`src/rtl/enq_arbiter.sv`:
```
// Weighted round-robin merge of two enq producers onto one enq consumer.
// Each producer is decoupled by a small FIFO; a burst counter bounds how long one source holds the output.

module enq_arbiter_fifo #(
   parameter int WIDTH = 128,
   parameter int DEPTH = 2
) (
   input  logic             CLK,
   input  logic             RST,
   input  logic             push,
   input  logic [WIDTH-1:0] din,
   input  logic             pop,
   output logic             rdy,
   output logic             not_empty,
   output logic [WIDTH-1:0] head
);
   localparam int PW = $clog2(DEPTH);
   localparam int CW = PW + 1;

   logic [WIDTH-1:0] mem [DEPTH];
   logic [PW-1:0]    rd_ptr;
   logic [PW-1:0]    wr_ptr;
   logic [CW-1:0]    count;
   logic             do_push;
   logic             do_pop;

   // Ready depends on the registered count only, so a same-cycle pop never frees a slot.
   assign rdy       = count < CW'(DEPTH);
   assign not_empty = count != '0;
   assign head      = mem[rd_ptr];
   assign do_push   = push & rdy;
   assign do_pop    = pop & not_empty;

   // NOTE: the storage array has no reset; entries are only visible through count, which is reset.
   always_ff @(posedge CLK) begin
      if (!RST && do_push) begin
         mem[wr_ptr] <= din;
      end
   end

   // NOTE: sequential state uses non-blocking assignments so every register samples pre-edge values.
   always_ff @(posedge CLK) begin
      if (RST) begin
         rd_ptr <= '0;
         wr_ptr <= '0;
         count  <= '0;
      end else begin
         if (do_push) wr_ptr <= wr_ptr + PW'(1);
         if (do_pop)  rd_ptr <= rd_ptr + PW'(1);
         case ({do_push, do_pop})
            2'b10:   count <= count + CW'(1);
            2'b01:   count <= count - CW'(1);
            default: count <= count;
         endcase
      end
   end
endmodule

module enq_arbiter #(
   parameter int WIDTH    = 128,
   parameter int DEPTH    = 2,
   parameter int WEIGHT_A = 2,
   parameter int WEIGHT_B = 1
) (
   input  logic             CLK,
   input  logic             RST,
   input  logic             a_enq__ENA,
   input  logic [WIDTH-1:0] a_enq_v,
   output logic             a_enq__RDY,
   input  logic             b_enq__ENA,
   input  logic [WIDTH-1:0] b_enq_v,
   output logic             b_enq__RDY,
   output logic             out_enq__ENA,
   output logic [WIDTH-1:0] out_enq_v,
   input  logic             out_enq__RDY
);
   localparam int WMAX = (WEIGHT_A > WEIGHT_B) ? WEIGHT_A : WEIGHT_B;
   localparam int BW   = $clog2(WMAX + 1);
   localparam logic [BW-1:0] WA = BW'(WEIGHT_A);
   localparam logic [BW-1:0] WB = BW'(WEIGHT_B);

   typedef enum logic {
      SRC_A = 1'b0,
      SRC_B = 1'b1
   } src_e;

   src_e             cur;
   logic [BW-1:0]    burst;

   logic             a_ne;
   logic             b_ne;
   logic [WIDTH-1:0] a_head;
   logic [WIDTH-1:0] b_head;
   logic             hc;
   logic             ho;
   logic [BW-1:0]    w;
   logic             sel_valid;
   src_e             sel_src;
   logic             fire;
   logic             pop_a;
   logic             pop_b;

   enq_arbiter_fifo #(.WIDTH(WIDTH), .DEPTH(DEPTH)) u_fifo_a (
      .CLK       (CLK),
      .RST       (RST),
      .push      (a_enq__ENA),
      .din       (a_enq_v),
      .pop       (pop_a),
      .rdy       (a_enq__RDY),
      .not_empty (a_ne),
      .head      (a_head)
   );

   enq_arbiter_fifo #(.WIDTH(WIDTH), .DEPTH(DEPTH)) u_fifo_b (
      .CLK       (CLK),
      .RST       (RST),
      .push      (b_enq__ENA),
      .din       (b_enq_v),
      .pop       (pop_b),
      .rdy       (b_enq__RDY),
      .not_empty (b_ne),
      .head      (b_head)
   );

   // Stay on cur until its weight is spent, unless the other source has nothing to send.
   // NOTE: every always_comb output gets a default first so no path can infer a latch.
   always_comb begin
      hc        = (cur == SRC_A) ? a_ne : b_ne;
      ho        = (cur == SRC_A) ? b_ne : a_ne;
      w         = (cur == SRC_A) ? WA : WB;
      sel_valid = 1'b0;
      sel_src   = cur;
      if (hc && ((burst < w) || !ho)) begin
         sel_valid = 1'b1;
         sel_src   = cur;
      end else if (ho) begin
         sel_valid = 1'b1;
         sel_src   = (cur == SRC_A) ? SRC_B : SRC_A;
      end
   end

   assign fire         = sel_valid & out_enq__RDY;
   assign pop_a        = fire & (sel_src == SRC_A);
   assign pop_b        = fire & (sel_src == SRC_B);
   assign out_enq__ENA = fire;
   assign out_enq_v    = !sel_valid ? '0 : ((sel_src == SRC_A) ? a_head : b_head);

   always_ff @(posedge CLK) begin
      if (RST) begin
         cur   <= SRC_A;
         burst <= '0;
      end else if (fire) begin
         if (sel_src == cur) begin
            burst <= (burst < w) ? burst + BW'(1) : w;
         end else begin
            cur   <= sel_src;
            burst <= BW'(1);
         end
      end
   end
endmodule

```
`config.mk`:
```
export PLATFORM = asap7
export DESIGN_NAME = enq_arbiter
export DESIGN_NICKNAME = d
export VERILOG_FILES = /design/src/rtl/enq_arbiter.sv
export SDC_FILE = /design/constraint.sdc
export NUM_CORES = 1
export LEC_CHECK = 0
export ABC_AREA = 1
export BUFFER_PORTS_ARGS = -buffer_cell BUFx2_ASAP7_75t_R
export CORE_MARGIN = 1
export CORE_UTILIZATION = 61
export CORNER = TC
export CTS_BUF_LIST = BUFx8_ASAP7_75t_R
export DETAILED_ROUTE_END_ITERATION = 10
export PLACE_DENSITY_LB_ADDON = 0.08
export SYNTH_ARGS = -nofsm -noshare
export SYNTH_HDL_FRONTEND = slang
export SYNTH_SLANG_ARGS = --single-unit
export TNS_END_PERCENT = 30
```
`constraint.sdc`:
```
# times in ps, capacitances in fF
create_clock -name CLK -period 555 [get_ports CLK]
set_input_delay 166.5 -clock CLK [delete_from_list [all_inputs] [get_ports CLK]]
set_output_delay 166.5 -clock CLK [all_outputs]
set_load 2 [all_outputs]
```
`asap7_excerpts/config.mk`:
```
# From asap7/config.mk (excerpt)
# A value set with ?= is a default, which the design's own settings replace.
export DONT_USE_CELLS          = *x1p*_ASAP7* *xp*_ASAP7*
export DONT_USE_CELLS          += SDF* ICG*
export IO_PLACER_H             ?= M4
export IO_PLACER_V             ?= M5
export PLACE_DENSITY ?= 0.60
export MIN_ROUTING_LAYER       ?= M2
export MIN_CLK_ROUTING_LAYER   ?= M4
export MAX_ROUTING_LAYER       ?= M7
```
`asap7_excerpts/tech.lef`:
```
# From asap7/lef/asap7_tech_1x_201209.lef (excerpt)
LAYER M2
  TYPE ROUTING ;
  DIRECTION HORIZONTAL ;
  WIDTH 0.018 ;
  PITCH 0.045 0.036 ;
END M2
LAYER M3
  TYPE ROUTING ;
  DIRECTION VERTICAL ;
  PITCH 0.036 ;
  WIDTH 0.018 ;
END M3
LAYER M4
  TYPE ROUTING ;
  DIRECTION HORIZONTAL ;
  PITCH 0.048 ;
  WIDTH 0.024 ;
END M4
LAYER M5
  TYPE ROUTING ;
  DIRECTION VERTICAL ;
  PITCH 0.048 ;
  WIDTH 0.024 ;
END M5
LAYER M6
  TYPE ROUTING ;
  DIRECTION HORIZONTAL ;
  PITCH 0.064 ;
  WIDTH 0.032 ;
END M6
LAYER M7
  TYPE ROUTING ;
  DIRECTION VERTICAL ;
  PITCH 0.064 ;
  WIDTH 0.032 ;
  TYPE ROUTING ;
  DIRECTION VERTICAL ;
END M7
# From asap7/lef/asap7sc7p5t_28_R_1x_220121a.lef (excerpt)
SITE asap7sc7p5t
  CLASS CORE ;
  SIZE 0.054 BY 0.270 ;
END asap7sc7p5t
```
`asap7_excerpts/setRC.tcl`:
```
# From asap7/setRC.tcl (excerpt)
# Resistance in kohm and capacitance in fF, per um of wire. Final timing uses extracted values instead.
set_layer_rc -layer M2 -resistance 4.62311E-02 -capacitance 1.84542E-01
set_layer_rc -layer M3 -resistance 3.63251E-02 -capacitance 1.53955E-01
set_layer_rc -layer M4 -resistance 2.03083E-02 -capacitance 1.89434E-01
set_layer_rc -layer M5 -resistance 1.93005E-02 -capacitance 1.71593E-01
set_layer_rc -layer M6 -resistance 1.18619E-02 -capacitance 1.76146E-01
set_layer_rc -layer M7 -resistance 1.25311E-02 -capacitance 1.47030E-01
set_wire_rc -signal -resistance 3.23151E-02 -capacitance 1.73323E-01
set_wire_rc -clock -resistance 5.13971E-02 -capacitance 1.44549E-01
```
`asap7_excerpts/cells.lib`:
```
/* An excerpt, not the whole library; the values are those that the flow read. It holds, for a
   selection of cell families, the type with the most total area after synthesis of the first run.
   Some cells of the worst setup path after layout of the first run are included. Some of that
   path's arcs have their delay table, in full. The other tables are samples, cut to their first
   index points. All files have the units and conditions of the first. Everything else is left out.
   */
/* asap7/lib/NLDM/asap7sc7p5t_INVBUF_RVT_TT_nldm_220122.lib.gz */
library (asap7sc7p5t_INVBUF_RVT_TT_nldm_211120) {
  delay_model : table_lookup;
  capacitive_load_unit (1,ff);
  leakage_power_unit : "1pW";
  time_unit : "1ps";
  voltage_unit : "1V";
  nom_temperature : 25;
  nom_voltage : 0.7;
  operating_conditions (PVT_0P7V_25C) {
    process : 1;
    temperature : 25;
    voltage : 0.7;
  }
  lu_table_template (delay_template_7x7_x1) {
    variable_1 : input_net_transition;
    variable_2 : total_output_net_capacitance;
  }
  cell (BUFx2_ASAP7_75t_R) {
    area : 0.0729;
    pin (Y) {
      direction : output;
      function : "A";
      timing () {
        related_pin : "A";
        timing_sense : positive_unate;
        timing_type : combinational;
        cell_fall (delay_template_7x7_x1) {
          index_1 ("5, 10, 20, 40, 80, 160, 320");
          index_2 ("1.44, 2.88, 5.76, 11.52, 23.04, 46.08, 92.16");
          values ( \
            "18.469, 21.5177, 26.7805, 36.4587, 55.2937, 92.8053, 167.651", \
            "20.1543, 23.2247, 28.4881, 38.1668, 57.0363, 94.5265, 169.396", \
            "23.8343, 26.8191, 32.0155, 41.7962, 60.6564, 98.2173, 173.081", \
            "30.2713, 33.4216, 38.7057, 48.4234, 67.1997, 104.667, 179.54", \
            "39.1506, 42.5447, 48.1008, 57.9234, 76.8625, 114.324, 189.127", \
            "51.4428, 55.2048, 61.1634, 71.2342, 90.1515, 127.804, 202.553", \
            "67.8243, 72.1925, 78.8022, 89.4095, 108.375, 145.638, 220.33" \
          );
        }
      }
    }
    pin (A) {
      direction : input;
      capacitance : 0.534279;
      rise_capacitance : 0.534279;
      fall_capacitance : 0.53423;
    }
  }
}
/* asap7/lib/NLDM/asap7sc7p5t_OA_RVT_TT_nldm_211120.lib.gz */
library (asap7sc7p5t_OA_RVT_TT_nldm_211120) {
  cell (OA21x2_ASAP7_75t_R) {
    area : 0.10206;
    leakage_power () {
      value : 177.822;
    }
    pin (Y) {
      direction : output;
      function : "(A1 * B) + (A2 * B)";
    }
    pin (A1) {
      direction : input;
      capacitance : 0.554684;
      rise_capacitance : 0.547145;
      fall_capacitance : 0.554684;
    }
    pin (A2) {
      direction : input;
      capacitance : 0.584891;
      rise_capacitance : 0.583924;
      fall_capacitance : 0.584891;
    }
    pin (B) {
      direction : input;
      capacitance : 0.572654;
      rise_capacitance : 0.572654;
      fall_capacitance : 0.565111;
    }
  }
}
/* asap7/lib/NLDM/asap7sc7p5t_SEQ_RVT_TT_nldm_220123.lib */
library (asap7sc7p5t_SEQ_RVT_TT_nldm_220123) {
  lu_table_template (delay_template_7x7) {
    variable_1 : input_net_transition;
    variable_2 : total_output_net_capacitance;
  }
  power_lut_template (passive_power_template_7x1) {
    variable_1 : input_transition_time;
  }
  cell (DFFHQNx1_ASAP7_75t_R) {
    area : 0.2916;
    leakage_power () {
      value : 229.737;
    }
    pin (QN) {
      direction : output;
      function : "IQN";
    }
    pin (CLK) {
      direction : input;
      capacitance : 0.474736;
      rise_capacitance : 0.474467;
      fall_capacitance : 0.474736;
      internal_power () {
        when : "(!D * !QN)";
        fall_power (passive_power_template_7x1) {
          index_1 ("5, 10");
          values ( \
            "0.573837, 0.570405" \
          );
        }
      }
    }
    pin (D) {
      direction : input;
      capacitance : 0.558822;
      rise_capacitance : 0.558822;
      fall_capacitance : 0.555706;
    }
    ff (IQN,IQNN) {
      clocked_on : "CLK";
      next_state : "!D";
    }
  }
  cell (DFFHQNx3_ASAP7_75t_R) {
    area : 0.32076;
    pin (QN) {
      direction : output;
      function : "IQN";
      timing () {
        related_pin : "CLK";
        timing_sense : non_unate;
        timing_type : rising_edge;
        cell_rise (delay_template_7x7) {
          index_1 ("5, 10, 20, 40, 80, 160, 320");
          index_2 ("1.44, 2.88, 5.76, 11.52, 23.04, 46.08, 92.16");
          values ( \
            "59.8873, 64.6211, 72.0608, 83.813, 102.508, 135.137, 196.865", \
            "61.6532, 66.4006, 73.8326, 85.5842, 104.279, 136.909, 198.635", \
            "64.8877, 69.6204, 77.0679, 88.8184, 107.512, 140.142, 201.869", \
            "70.3341, 75.0656, 82.5068, 94.2572, 112.953, 145.583, 207.311", \
            "77.8996, 82.6505, 90.0992, 101.849, 120.545, 153.174, 214.9", \
            "88.1028, 92.8398, 100.285, 112.042, 130.728, 163.322, 225.102", \
            "101.529, 106.282, 113.71, 125.479, 144.177, 176.794, 238.524" \
          );
        }
      }
    }
    pin (CLK) {
      direction : input;
      capacitance : 0.475262;
      rise_capacitance : 0.475262;
      fall_capacitance : 0.474992;
    }
    pin (D) {
      direction : input;
      capacitance : 0.55868;
      rise_capacitance : 0.55868;
      fall_capacitance : 0.555974;
    }
    ff (IQN,IQNN) {
      clocked_on : "CLK";
      next_state : "!D";
    }
  }
}
/* asap7/lib/NLDM/asap7sc7p5t_SIMPLE_RVT_TT_nldm_211120.lib.gz */
library (asap7sc7p5t_SIMPLE_RVT_TT_nldm_211120) {
  lu_table_template (delay_template_7x7_x1) {
    variable_1 : input_net_transition;
    variable_2 : total_output_net_capacitance;
  }
  cell (AND3x2_ASAP7_75t_R) {
    area : 0.10206;
    pin (Y) {
      direction : output;
      function : "(A * B * C)";
      timing () {
        related_pin : "A";
        timing_sense : positive_unate;
        timing_type : combinational;
        cell_fall (delay_template_7x7_x1) {
          index_1 ("5, 10, 20, 40, 80, 160, 320");
          index_2 ("1.44, 2.88, 5.76, 11.52, 23.04, 46.08, 92.16");
          values ( \
            "16.31, 19.2358, 24.3309, 33.9021, 52.7322, 90.2033, 165.076", \
            "18.1642, 21.0915, 26.1966, 35.777, 54.582, 92.0758, 166.945", \
            "21.6895, 24.5853, 29.6559, 39.1871, 57.9993, 95.4883, 170.365", \
            "27.4956, 30.462, 35.7047, 45.2782, 64.0371, 101.276, 176.158", \
            "35.2463, 38.5183, 43.8964, 53.6535, 72.5026, 109.909, 184.765", \
            "45.4911, 49.1314, 54.8785, 64.8117, 83.7163, 121.234, 196.166", \
            "58.6939, 62.9356, 69.3804, 79.8679, 98.8393, 136.283, 210.86" \
          );
        }
      }
    }
    pin (A) {
      direction : input;
      capacitance : 0.590458;
      rise_capacitance : 0.589166;
      fall_capacitance : 0.590458;
    }
    pin (B) {
      direction : input;
      capacitance : 0.550805;
      rise_capacitance : 0.550805;
      fall_capacitance : 0.539369;
    }
    pin (C) {
      direction : input;
      capacitance : 0.584114;
      rise_capacitance : 0.584114;
      fall_capacitance : 0.571866;
    }
  }
  cell (NOR2x1_ASAP7_75t_R) {
    area : 0.08748;
    leakage_power () {
      value : 82.0628;
    }
    pin (Y) {
      direction : output;
      function : "(!A * !B)";
    }
    pin (A) {
      direction : input;
      capacitance : 1.00136;
      rise_capacitance : 0.963743;
      fall_capacitance : 1.00136;
    }
    pin (B) {
      direction : input;
      capacitance : 1.01718;
      rise_capacitance : 1.01718;
      fall_capacitance : 1.01471;
    }
  }
}
```
== Cells and area after synthesis of the first run, for the excerpt's cell types ==
{| class="wikitable"
|+ Cells by type
! cell !! count !! area of all instances (sq um)
|-
| DFFHQNx1 || 525 || 153.090
|-
| NOR2x1 || 777 || 67.972
|-
| OA21x2 || 258 || 26.331
|-
| BUFx2 || 162 || 11.810
|-
| AND3x2 || 90 || 9.185
|-
| other types (14) || 925 || 82.129
|-
| total || 2737 || 350.518
|}

== Cell delays on the worst setup path of the routed design of the first run ==
Extracted parasitics: loads include the wires, and delays are computed at the effective capacitance, not at the whole load.

* Kind: register to output
* Clock arrival at the launching flip-flop: 89.6 ps

{| class="wikitable"
|+ Arc by arc
! cell !! pins !! transitions !! wire delay to the input (ps) !! input transition (ps) !! fanout !! load (fF) !! cell delay (ps)
|-
| DFFHQNx3 || CLK to QN || rise to rise || 0.0 || 15.0 || 2 || 7.28 || 78.5
|-
| BUFx12f || A to Y || rise to rise || 0.3 || 43.2 || 128 || 166.50 || 36.2
|-
| NOR2x1 || B to Y || rise to fall || 253.2 || 796.0 || 1 || 0.72 || 64.4
|-
| OR3x1 || B to Y || fall to fall || 0.1 || 90.3 || 1 || 1.41 || 47.1
|-
| AND3x2 || A to Y || fall to fall || 0.2 || 18.5 || 1 || 0.75 || 19.7
|-
| BUFx2 || A to Y || fall to fall || 0.1 || 8.1 || 1 || 2.26 || 21.1
|}

* Arrival time: 610.7 ps
* Data required time: 388.5 ps
* Setup slack: -222.2 ps

==> impl_metrics.json, run 1 <==
{
  "status": "complete, but fails checks",
  "violations": "max-slew violations, negative setup slack",
  "fin_crit_sh_pct": 140.0,
  "cts_buffers": 59,
  "nNetsFinal": 3313,
  "cts_tree": "done",
  "ys_seq_elements": 525,
  "fp.coreArea_um2": 568.4,
  "worstPathCellList": "BUFx12f, NOR2x1, OR3x1, AND3x2, BUFx2",
  "ff2ff_setup_slack_ps": 175,
  "final_cell_mix": "769 x NOR2x1, 521 x DFFHQNx1, 375 x BUFx2",
  "worst_pin_slew_ps": 805.2,
  "instances_no_fill": 3274,
  "grt_usage_pct": 14.03,
  "maxCapViolCount": 0,
  "cp.required_ps": 389,
  "mappedNetlistArea_um2": 350.5,
  "grt_pass1_vias": 22909,
  "antenna_cells": 0,
  "cp_slowest_stage_delay_ps": 78,
  "drt_iter0_drc": 538,
  "synth-seq-area-share_pct": 43.68,
  "cts-root-buf": "BUFx8",
  "grt_pass1_wl_mm": 12.16,
  "portBuffers": 391,
  "rows": 88,
  "peakVddDrop_mv": 6.508,
  "slowest_stage": "DFFHQNx3",
  "fp.dieW_um": 25.97,
  "yosys.area.top_type_share_pct": 43.68,
  "dr_wl_m3_mm": 3.693,
  "relSlewSlack_pct": -151.6,
  "drtPass1Iterations": 4,
  "n_fill_cell": 2964,
  "critPathBufInv": 2,
  "max_freq_ghz": 1.287,
  "criticalPathCategory": "reg2out",
  "drv_slew": 107,
  "setup_viol": 108,
  "avgViaCountPerCell": 7.599,
  "startpoint_type": "flip-flop",
  "async_flop_share_pct": 0,
  "crit_fanout": 128,
  "cp_top_family": "simple AND/OR/NAND/NOR gates",
  "fin_ws_ps": -222.2,
  "ys_types": 19,
  "insertion_delay_ps": 90,
  "top_layer": "M5",
  "syn2layout_area_growth_pct": 13.60,
  "crit_arrival_ps": 611,
  "final_common_cell": "NOR2x1",
  "dp_cells": 3133,
  "initial_core_util_pct": 61.67,
  "drive_gt1_share_pct": 30.08,
  "drtAntennaViolNets": 0,
  "m4_length_mm": 1.100,
  "finalCriticalPeriod_ps": 777.2,
  "wl_per_cell_um": 2.509,
  "overflow": 0,
  "die_height_um": 25.97,
  "ios": 392,
  "ctsLongestPathBuffers": 3,
  "final-hold-violation-count": 0,
  "gp_congestion": 0.5725,
  "netlist_instances": 2737,
  "htreeDepth": 2,
  "synth_nets": 2998,
  "via_count": 24878,
  "power.leakage_nw": 338.8,
  "hp-class": "reg2reg",
  "post-place-ws_ps": 58.29,
  "synth_ff_type": "DFFHQNx1",
  "post-dp-hpwl_mm": 5.249,
  "yosysTopAreaCell": "DFFHQNx1",
  "synth_area_leaders": "DFFHQNx1 44%, NOR2x1 19%, OA21x2 7.5%, AO21x1 6.5%, NAND2x1 6.5%",
  "finalSetupTns_ps": -17715,
  "avgSynthCellArea_um2": 0.1281,
  "pwr_density_cell_mw_per_mm2": 18740,
  "clkSinkCount": 525,
  "fin_skew_ps": 6.214,
  "wl_mm": 8.215,
  "yosys_warnings": 1,
  "dieArea_um2": 674.5,
  "wl_m2_mm": 2.958,
  "cp-end-kind": "output pin",
  "drc": 0,
  "grt_max_degree": 154,
  "rsz0062_at_grt": "true",
  "clkTransAtPathRegs_ps": 16
}
==> power by group <==
part,total (mW),switching [mW],internal [mW]
logic,3.92,1.80,2.12
clock network,0.902,0.392,0.511
registers,2.64,0.483,2.16
==> synthesized netlist by cell type, types with 15 or more instances <==
| library cell | instances |
|---|---|
| OA21x2 | 258 |
| AND3x1 | 40 |
| AO21x1 | 262 |
| DFFHQNx1 | 525 |
| NAND2x1 | 262 |
| OAI21x1 | 15 |
| OR3x1 | 257 |
| BUFx3 | 39 |
| BUFx2 | 162 |
| INVx1 | 15 |
| AND3x2 | 90 |
| NOR2x1 | 777 |
==> cells by family after synthesis <==
kind of cell | count (synthesis) | synth area share (%)
buf+inv | 229 | 5.046
xor+xnor | 2 | 0.09151
simple gates | 1433 | 36.20
flops | 525 | 43.68
compound gates | 548 | 14.98
==> layer usage <==
layer	vias to the layer above	track usage (%)
M7	-	0
M6	0	0
M5	0	4.936
M4	345	5.320
M3	1747	26.46
M2	13195	32.36
M1	9591	-
==> area by class of cell <==
type	instances	area (um2)	share of cell area [%]
multi-input combinational	1983	180.2	45.26
sequential	525	153.2	38.47
timing repair buffer	467	42.88	10.77
clock buffer	83	14.52	3.647
tap	176	5.132	1.289
clock inverter	24	1.152	0.2893
inverter	16	1.123	0.2819
==> final timing paths <==
kind | start | end | cells past startpoint
setup / recovery | flip-flop | out_enq_v[116] | 5
hold / removal | u_fifo_a.rd_ptr$_SDFFE_PP0P_ | flip-flop | 1
setup reg to reg | u_fifo_b.count[1]$_SDFFE_PP0P_ | u_fifo_b.mem[0][8]$_DFFE_PP_ | 7
hold reg to reg | u_fifo_a.rd_ptr$_SDFFE_PP0P_ | flip-flop | 1
==> through the flow <==
step / utilization, % / instance area [um2] / hold WS, ps / total power [mW]
after global placement: 65.70 / 373.4 / 60.80 / 6.208
after floorplan: - / 350.5 / 60.22 / 5.556
after global routing: 70.06 / 398.2 / 62.06 / 7.673
after CTS: 69.01 / 392.2 / 61.04 / 7.246
final: 70.06 / 398.2 / 60.32 / 7.460
after detailed placement: 65.70 / 373.4 / 62.16 / 6.240
==> flip-flops by register name, indices dropped and copies added (netlist names), 2 cells and up, named ones only <==
signal          cells
burst               2
u_fifo_b.count      2
u_fifo_a.mem      256
u_fifo_a.count      2
u_fifo_b.mem      256
==> what timing repair did <==
action                                  CTS  global route
setup buffers                            13             2
hold endpoints to repair                  0             0
endpoints found under the setup margin  128           128
gates cloned                              7             9
resized for setup                        35            57
pin swaps                                 4            28
hold buffers                              0             0
(Power assumes the default switching activity.)
==> inputs of run 2 (changes only) <==
==> constraint.sdc (replaced) <==
# times in ps, capacitances in fF
create_clock -name CLK -period 910 [get_ports CLK]
set_input_delay 273 -clock CLK [delete_from_list [all_inputs] [get_ports CLK]]
set_output_delay 273 -clock CLK [all_outputs]
set_load 2 [all_outputs]
==> impl_metrics.json, run 2 (synthesized netlist as in run 1, its figures left out) <==
{
  "status": "complete, but fails checks",
  "violations": "max-slew violations",
  "die_height_um": 25.97,
  "drc": 0,
  "seq_area_um2": 153.1,
  "wl_mm": 7.772,
  "n_fill_cell": 3033,
  "fin_crit_sh_pct": 92.35,
  "hold_buffers": 0,
  "drt_iter0_drc": 401,
  "via_count": 24275,
  "portBuffers": 391,
  "finalCriticalPeriod_ps": 840.4,
  "crit_fanout": 70,
  "power.leakage_nw": 315.9,
  "hp-class": "reg2reg",
  "rsz0062_at_grt": "false",
  "fp.coreArea_um2": 568.4,
  "fp.dieW_um": 25.97,
  "cts-root-buf": "BUFx8",
  "insertion_delay_ps": 91,
  "p_comb_share_pct": 50.3,
  "final_cell_mix": "777 x NOR2x1, 523 x DFFHQNx1, 391 x BUFx2",
  "wl_per_cell_um": 2.408,
  "criticalPathCategory": "reg2out",
  "multi_input_area_um2": 179.7,
  "clkSinkCount": 525,
  "syn2layout_area_growth_pct": 10.32,
  "cts_setup_buffers": 0,
  "nNetsFinal": 3271,
  "worst_pin_slew_ps": 374.1,
  "utilization_pct": 68.03,
  "rows": 88,
  "drtAntennaViolNets": 0,
  "startpoint_type": "flip-flop",
  "pwr-share-clk_pct": 12.1,
  "cp.required_ps": 637,
  "htreeDepth": 2,
  "grt_pass1_vias": 22552,
  "pwr_density_cell_mw_per_mm2": 11140,
  "finalSetupTns_ps": 0,
  "grt_pass1_wl_mm": 11.78,
  "initial_core_util_pct": 61.67,
  "fin_skew_ps": 7.606,
  "slowest_stage": "OAI21x1",
  "gp_congestion": 0.5852,
  "cp-end-kind": "output pin",
  "netSwitchingPower_mw": 1.566,
  "ctsLongestPathBuffers": 3,
  "worstPathCellList": "OAI21x1, OAI21x1, NAND2x1, OAI21x1, BUFx10, OR3x1, AND3x1, BUFx2",
  "setup_viol": 0,
  "max_freq_ghz": 1.190,
  "dieArea_um2": 674.5,
  "drive_gt1_share_pct": 28.60,
  "crit_top_cell": "OAI21x1",
  "cts_tree": "done",
  "p_seq_share_pct": 37.6,
  "cts_buffers": 61,
  "relSlewSlack_pct": -16.89,
  "maxCapViolCount": 0,
  "avgViaCountPerCell": 7.520,
  "drtPass1Iterations": 4,
  "grt_max_degree": 162,
  "final_common_cell": "NOR2x1",
  "swShare_pct": 36.36,
  "overflow": 0,
  "final-hold-violation-count": 0,
  "cp_slowest_stage_delay_ps": 86,
  "drv_slew": 54,
  "crit_arrival_ps": 567,
  "grt_usage_pct": 13.50,
  "ios": 392,
  "ctsResizeCount": 0,
  "peakVddDrop_mv": 4.055,
  "post-dp-hpwl_mm": 5.150,
  "cell_internal_pwr_mw": 2.740,
  "reg_top3": "u_fifo_a.mem: 256 flops, u_fifo_b.mem: 256 flops",
  "antenna_cells": 0,
  "clkTransAtPathRegs_ps": 15
}
-- run 2: power by group through the flow --
stage | Clock [mW] | Combinational [mW] | Sequential, mW
floorplan | 0 | 1.78 | 1.61
detailed placement | 0 | 2.15 | 1.64
finish | 0.523 | 2.17 | 1.62
global placement | 0 | 2.13 | 1.63
global route | 0.548 | 2.25 | 1.64
CTS | 0.525 | 2.16 | 1.62
-- run 2: final timing paths --
check | from | end | depth (start not counted) | slack (ps)
worst max-delay path | cur$_SDFFE_PP0P_ | out_enq_v[11] | 8 | 70
worst min-delay path | u_fifo_a.rd_ptr$_SDFFE_PP0P_ | flip-flop | 1 | 61
worst max register to register | u_fifo_b.count[1]$_SDFFE_PP0P_ | u_fifo_b.mem[1][104]$_DFFE_PP_ | 4 | 506
worst min register to register | u_fifo_a.rd_ptr$_SDFFE_PP0P_ | flip-flop | 1 | 61
-- run 2: through the flow --
stage                     hold slack [ps]  setup WS, ps  area (um2)  cells  power [mW]
after global routing                62.00         71.39       386.7   3228       4.440
after CTS                           60.61         120.5       386.2   3227       4.300
after global placement              60.56         225.6       371.6   3122       3.767
after detailed placement            61.60         222.0       371.6   3122       3.787
final                               60.54         69.59       386.7   3228       4.306
after floorplan                     60.22         317.5       350.5   2737       3.389
-- run 2: cell type report --
class | count | area share (%)
timing repair buffer | 423 | 8.593
sequential | 525 | 39.61
inverter | 16 | 0.2149
clock inverter | 31 | 0.4261
multi-input combinational | 1983 | 46.48
tap | 176 | 1.327
clock buffer | 74 | 3.348
-- run 2: per-layer routing --
| layer | wire length (um) | part of all wire, % | track usage [%] | vias up |
|---|---|---|---|---|
| M1 | - | - | - | 9503 |
| M2 | 2903 | 37 | 30.99 | 12952 |
| M3 | 3526 | 45 | 25.73 | 1501 |
| M4 | 965 | 12 | 5.600 | 315 |
| M5 | 375 | 4.8 | 4.089 | 4 |
| M6 | 0 | 0 | 0 | 0 |
| M7 | 0 | 0 | 0 | - |
-- run 2: worst max-delay path, delay by kind of cell, from the launching register on --
kind | cells | cell delay, ps
compound gates | 3 | 141
simple gates | 3 | 102
buf+inv | 2 | 89
flops | 1 | 76
==> inputs of run 3 (changes only) <==
--- a/config.mk
+++ b/config.mk
@@ -10,7 +10,6 @@
 export CORE_MARGIN = 1
 export CORE_UTILIZATION = 61
 export CORNER = TC
-export CTS_BUF_LIST = BUFx8_ASAP7_75t_R
 export DETAILED_ROUTE_END_ITERATION = 10
 export PLACE_DENSITY_LB_ADDON = 0.08
 export SYNTH_ARGS = -nofsm -noshare
==> impl_metrics.json, run 3 (synthesized netlist as in run 1, its figures left out) <==
{
  "wl_m2_mm": 2.897,
  "power.leakage_nw": 315.2,
  "antenna_cells": 0,
  "hold_buffers": 0,
  "post-place-ws_ps": 222.0,
  "drc": 0,
  "max_freq_ghz": 1.193,
  "wl_mm": 7.697,
  "setup_viol": 0,
  "place_area_um2": 371.6,
  "post-dp-hpwl_mm": 5.150,
  "maxCapViolCount": 0,
  "crit_arrival_ps": 566,
  "grt_pass1_vias": 22292,
  "drt_iter0_drc": 481,
  "worst_hold_slack_ps": 60.38,
  "fin_crit_sh_pct": 92.14,
  "final_cell_mix": "777 x NOR2x1, 523 x DFFHQNx1, 396 x BUFx2",
  "wl_per_cell_um": 2.425,
  "clkTransAtPathRegs_ps": 17,
  "overflow": 0,
  "dr_wl_m3_mm": 3.531,
  "hp-class": "reg2reg",
  "cts_setup_buffers": 0,
  "rsz0062_at_grt": "false",
  "clkSinkCount": 525,
  "htreeDepth": 1,
  "drtAntennaViolNets": 0,
  "drtPass1Iterations": 4,
  "cts_tree": "done",
  "cp-end-kind": "output pin",
  "gp_congestion": 0.5852,
  "ios": 392,
  "finalSetupTns_ps": 0,
  "cts-root-buf": "BUFx8",
  "pwr_density_cell_mw_per_mm2": 11150,
  "avgViaCountPerCell": 7.600,
  "ctsResizeCount": 0,
  "rows": 88,
  "grt_usage_pct": 13.30,
  "final_common_cell": "NOR2x1",
  "violations": "max-slew violations",
  "relSlewSlack_pct": -14.33,
  "drive_gt1_share_pct": 27.92,
  "finalCriticalPeriod_ps": 838.5,
  "initial_core_util_pct": 61.67,
  "ctsLongestPathBuffers": 3,
  "nNetsFinal": 3238,
  "die_height_um": 25.97,
  "fp.coreArea_um2": 568.4,
  "criticalPathCategory": "reg2out",
  "startpoint_type": "flip-flop",
  "grt_max_degree": 162,
  "insertion_delay_ps": 101,
  "fin_skew_ps": 11.59,
  "utilization_pct": 67.58,
  "design_area_um2": 384.1,
  "cts_buffers": 28,
  "syn2layout_area_growth_pct": 9.580,
  "peakVddDrop_mv": 3.955,
  "reg_top3": "u_fifo_a.mem: 256 flops, u_fifo_b.mem: 256 flops",
  "via_count": 24121,
  "drv_slew": 54,
  "m4_length_um": 937,
  "crit_fanout": 70,
  "dieArea_um2": 674.5,
  "grt_pass1_wl_mm": 11.67,
  "fp.dieW_um": 25.97,
  "fin_ws_ps": 71.50,
  "worst_pin_slew_ps": 365.9,
  "portBuffers": 391,
  "cp.required_ps": 637,
  "final-hold-violation-count": 0,
  "status": "complete, but fails checks"
}
run 3: cell count changes in the layout (fill, tap and decap cells not counted):
| cell | before | now |
|---|---|---|
| INVx2 | 12 | 1 |
| BUFx10 | 10 | 16 |
| INVx8 | 1 | 0 |
| BUFx24 | 1 | 2 |
| BUFx4f | 0 | 9 |
| INVx1 | 30 | 12 |
| BUFx8 | 74 | 3 |
| BUFx2 | 391 | 396 |
| BUFx16f | 0 | 26 |
run 3: where the power goes:
part,internal [mW],switching [mW]
Combinational,1.14,1.02
Sequential,1.31,0.302
Clock,0.269,0.232
Total,2.72,1.56
run 3: critical path, stage by stage, from the launching register on:
cell and delay (ps):
DFFHQNx1 76, OAI21x1 30, OAI21x1 25, NAND2x1 25
OAI21x1 88, BUFx10 70, OR3x1 56, AND3x1 18
BUFx2 21
run 3: final cells by class:
type                            instances  area [um2]
Fill cell                            3009       184.3
Clock inverter                          1     0.07290
Clock buffer                           50       11.94
Inverter                               16      0.8311
Tap cell                              176       5.132
Sequential cell                       525       153.1
Timing Repair Buffer                  423       33.23
Multi-Input combinational cell       1983       179.7
run 3: final timing paths:
check | startpoint | end | slack (ps) | cells after the start
max | cur$_SDFFE_PP0P_ | out_enq_v[11] | 71 | 8
min | u_fifo_a.rd_ptr$_SDFFE_PP0P_ | flip-flop | 60 | 1
max reg2reg | u_fifo_b.count[1]$_SDFFE_PP0P_ | u_fifo_b.mem[1][104]$_DFFE_PP_ | 500 | 4
min reg2reg | u_fifo_a.rd_ptr$_SDFFE_PP0P_ | flip-flop | 60 | 1
run 3: stage by stage:
step | std cells | total power, mW
floorplan | 2737 | 3.389
global placement | 3122 | 3.767
finish | 3174 | 4.282
detailed placement | 3122 | 3.787
global route | 3174 | 4.411
CTS | 3173 | 4.278
run 3: layer usage:
metal / global-route usage, % / share of wire, % / vias up
M7: 0 / 0 / -
M6: 0 / 0 / 0
M5: 3.551 / 4.3 / 2
M4: 4.838 / 12 / 269
M3: 25.98 / 46 / 1528
M2: 30.84 / 38 / 12906
M1: - / - / 9416
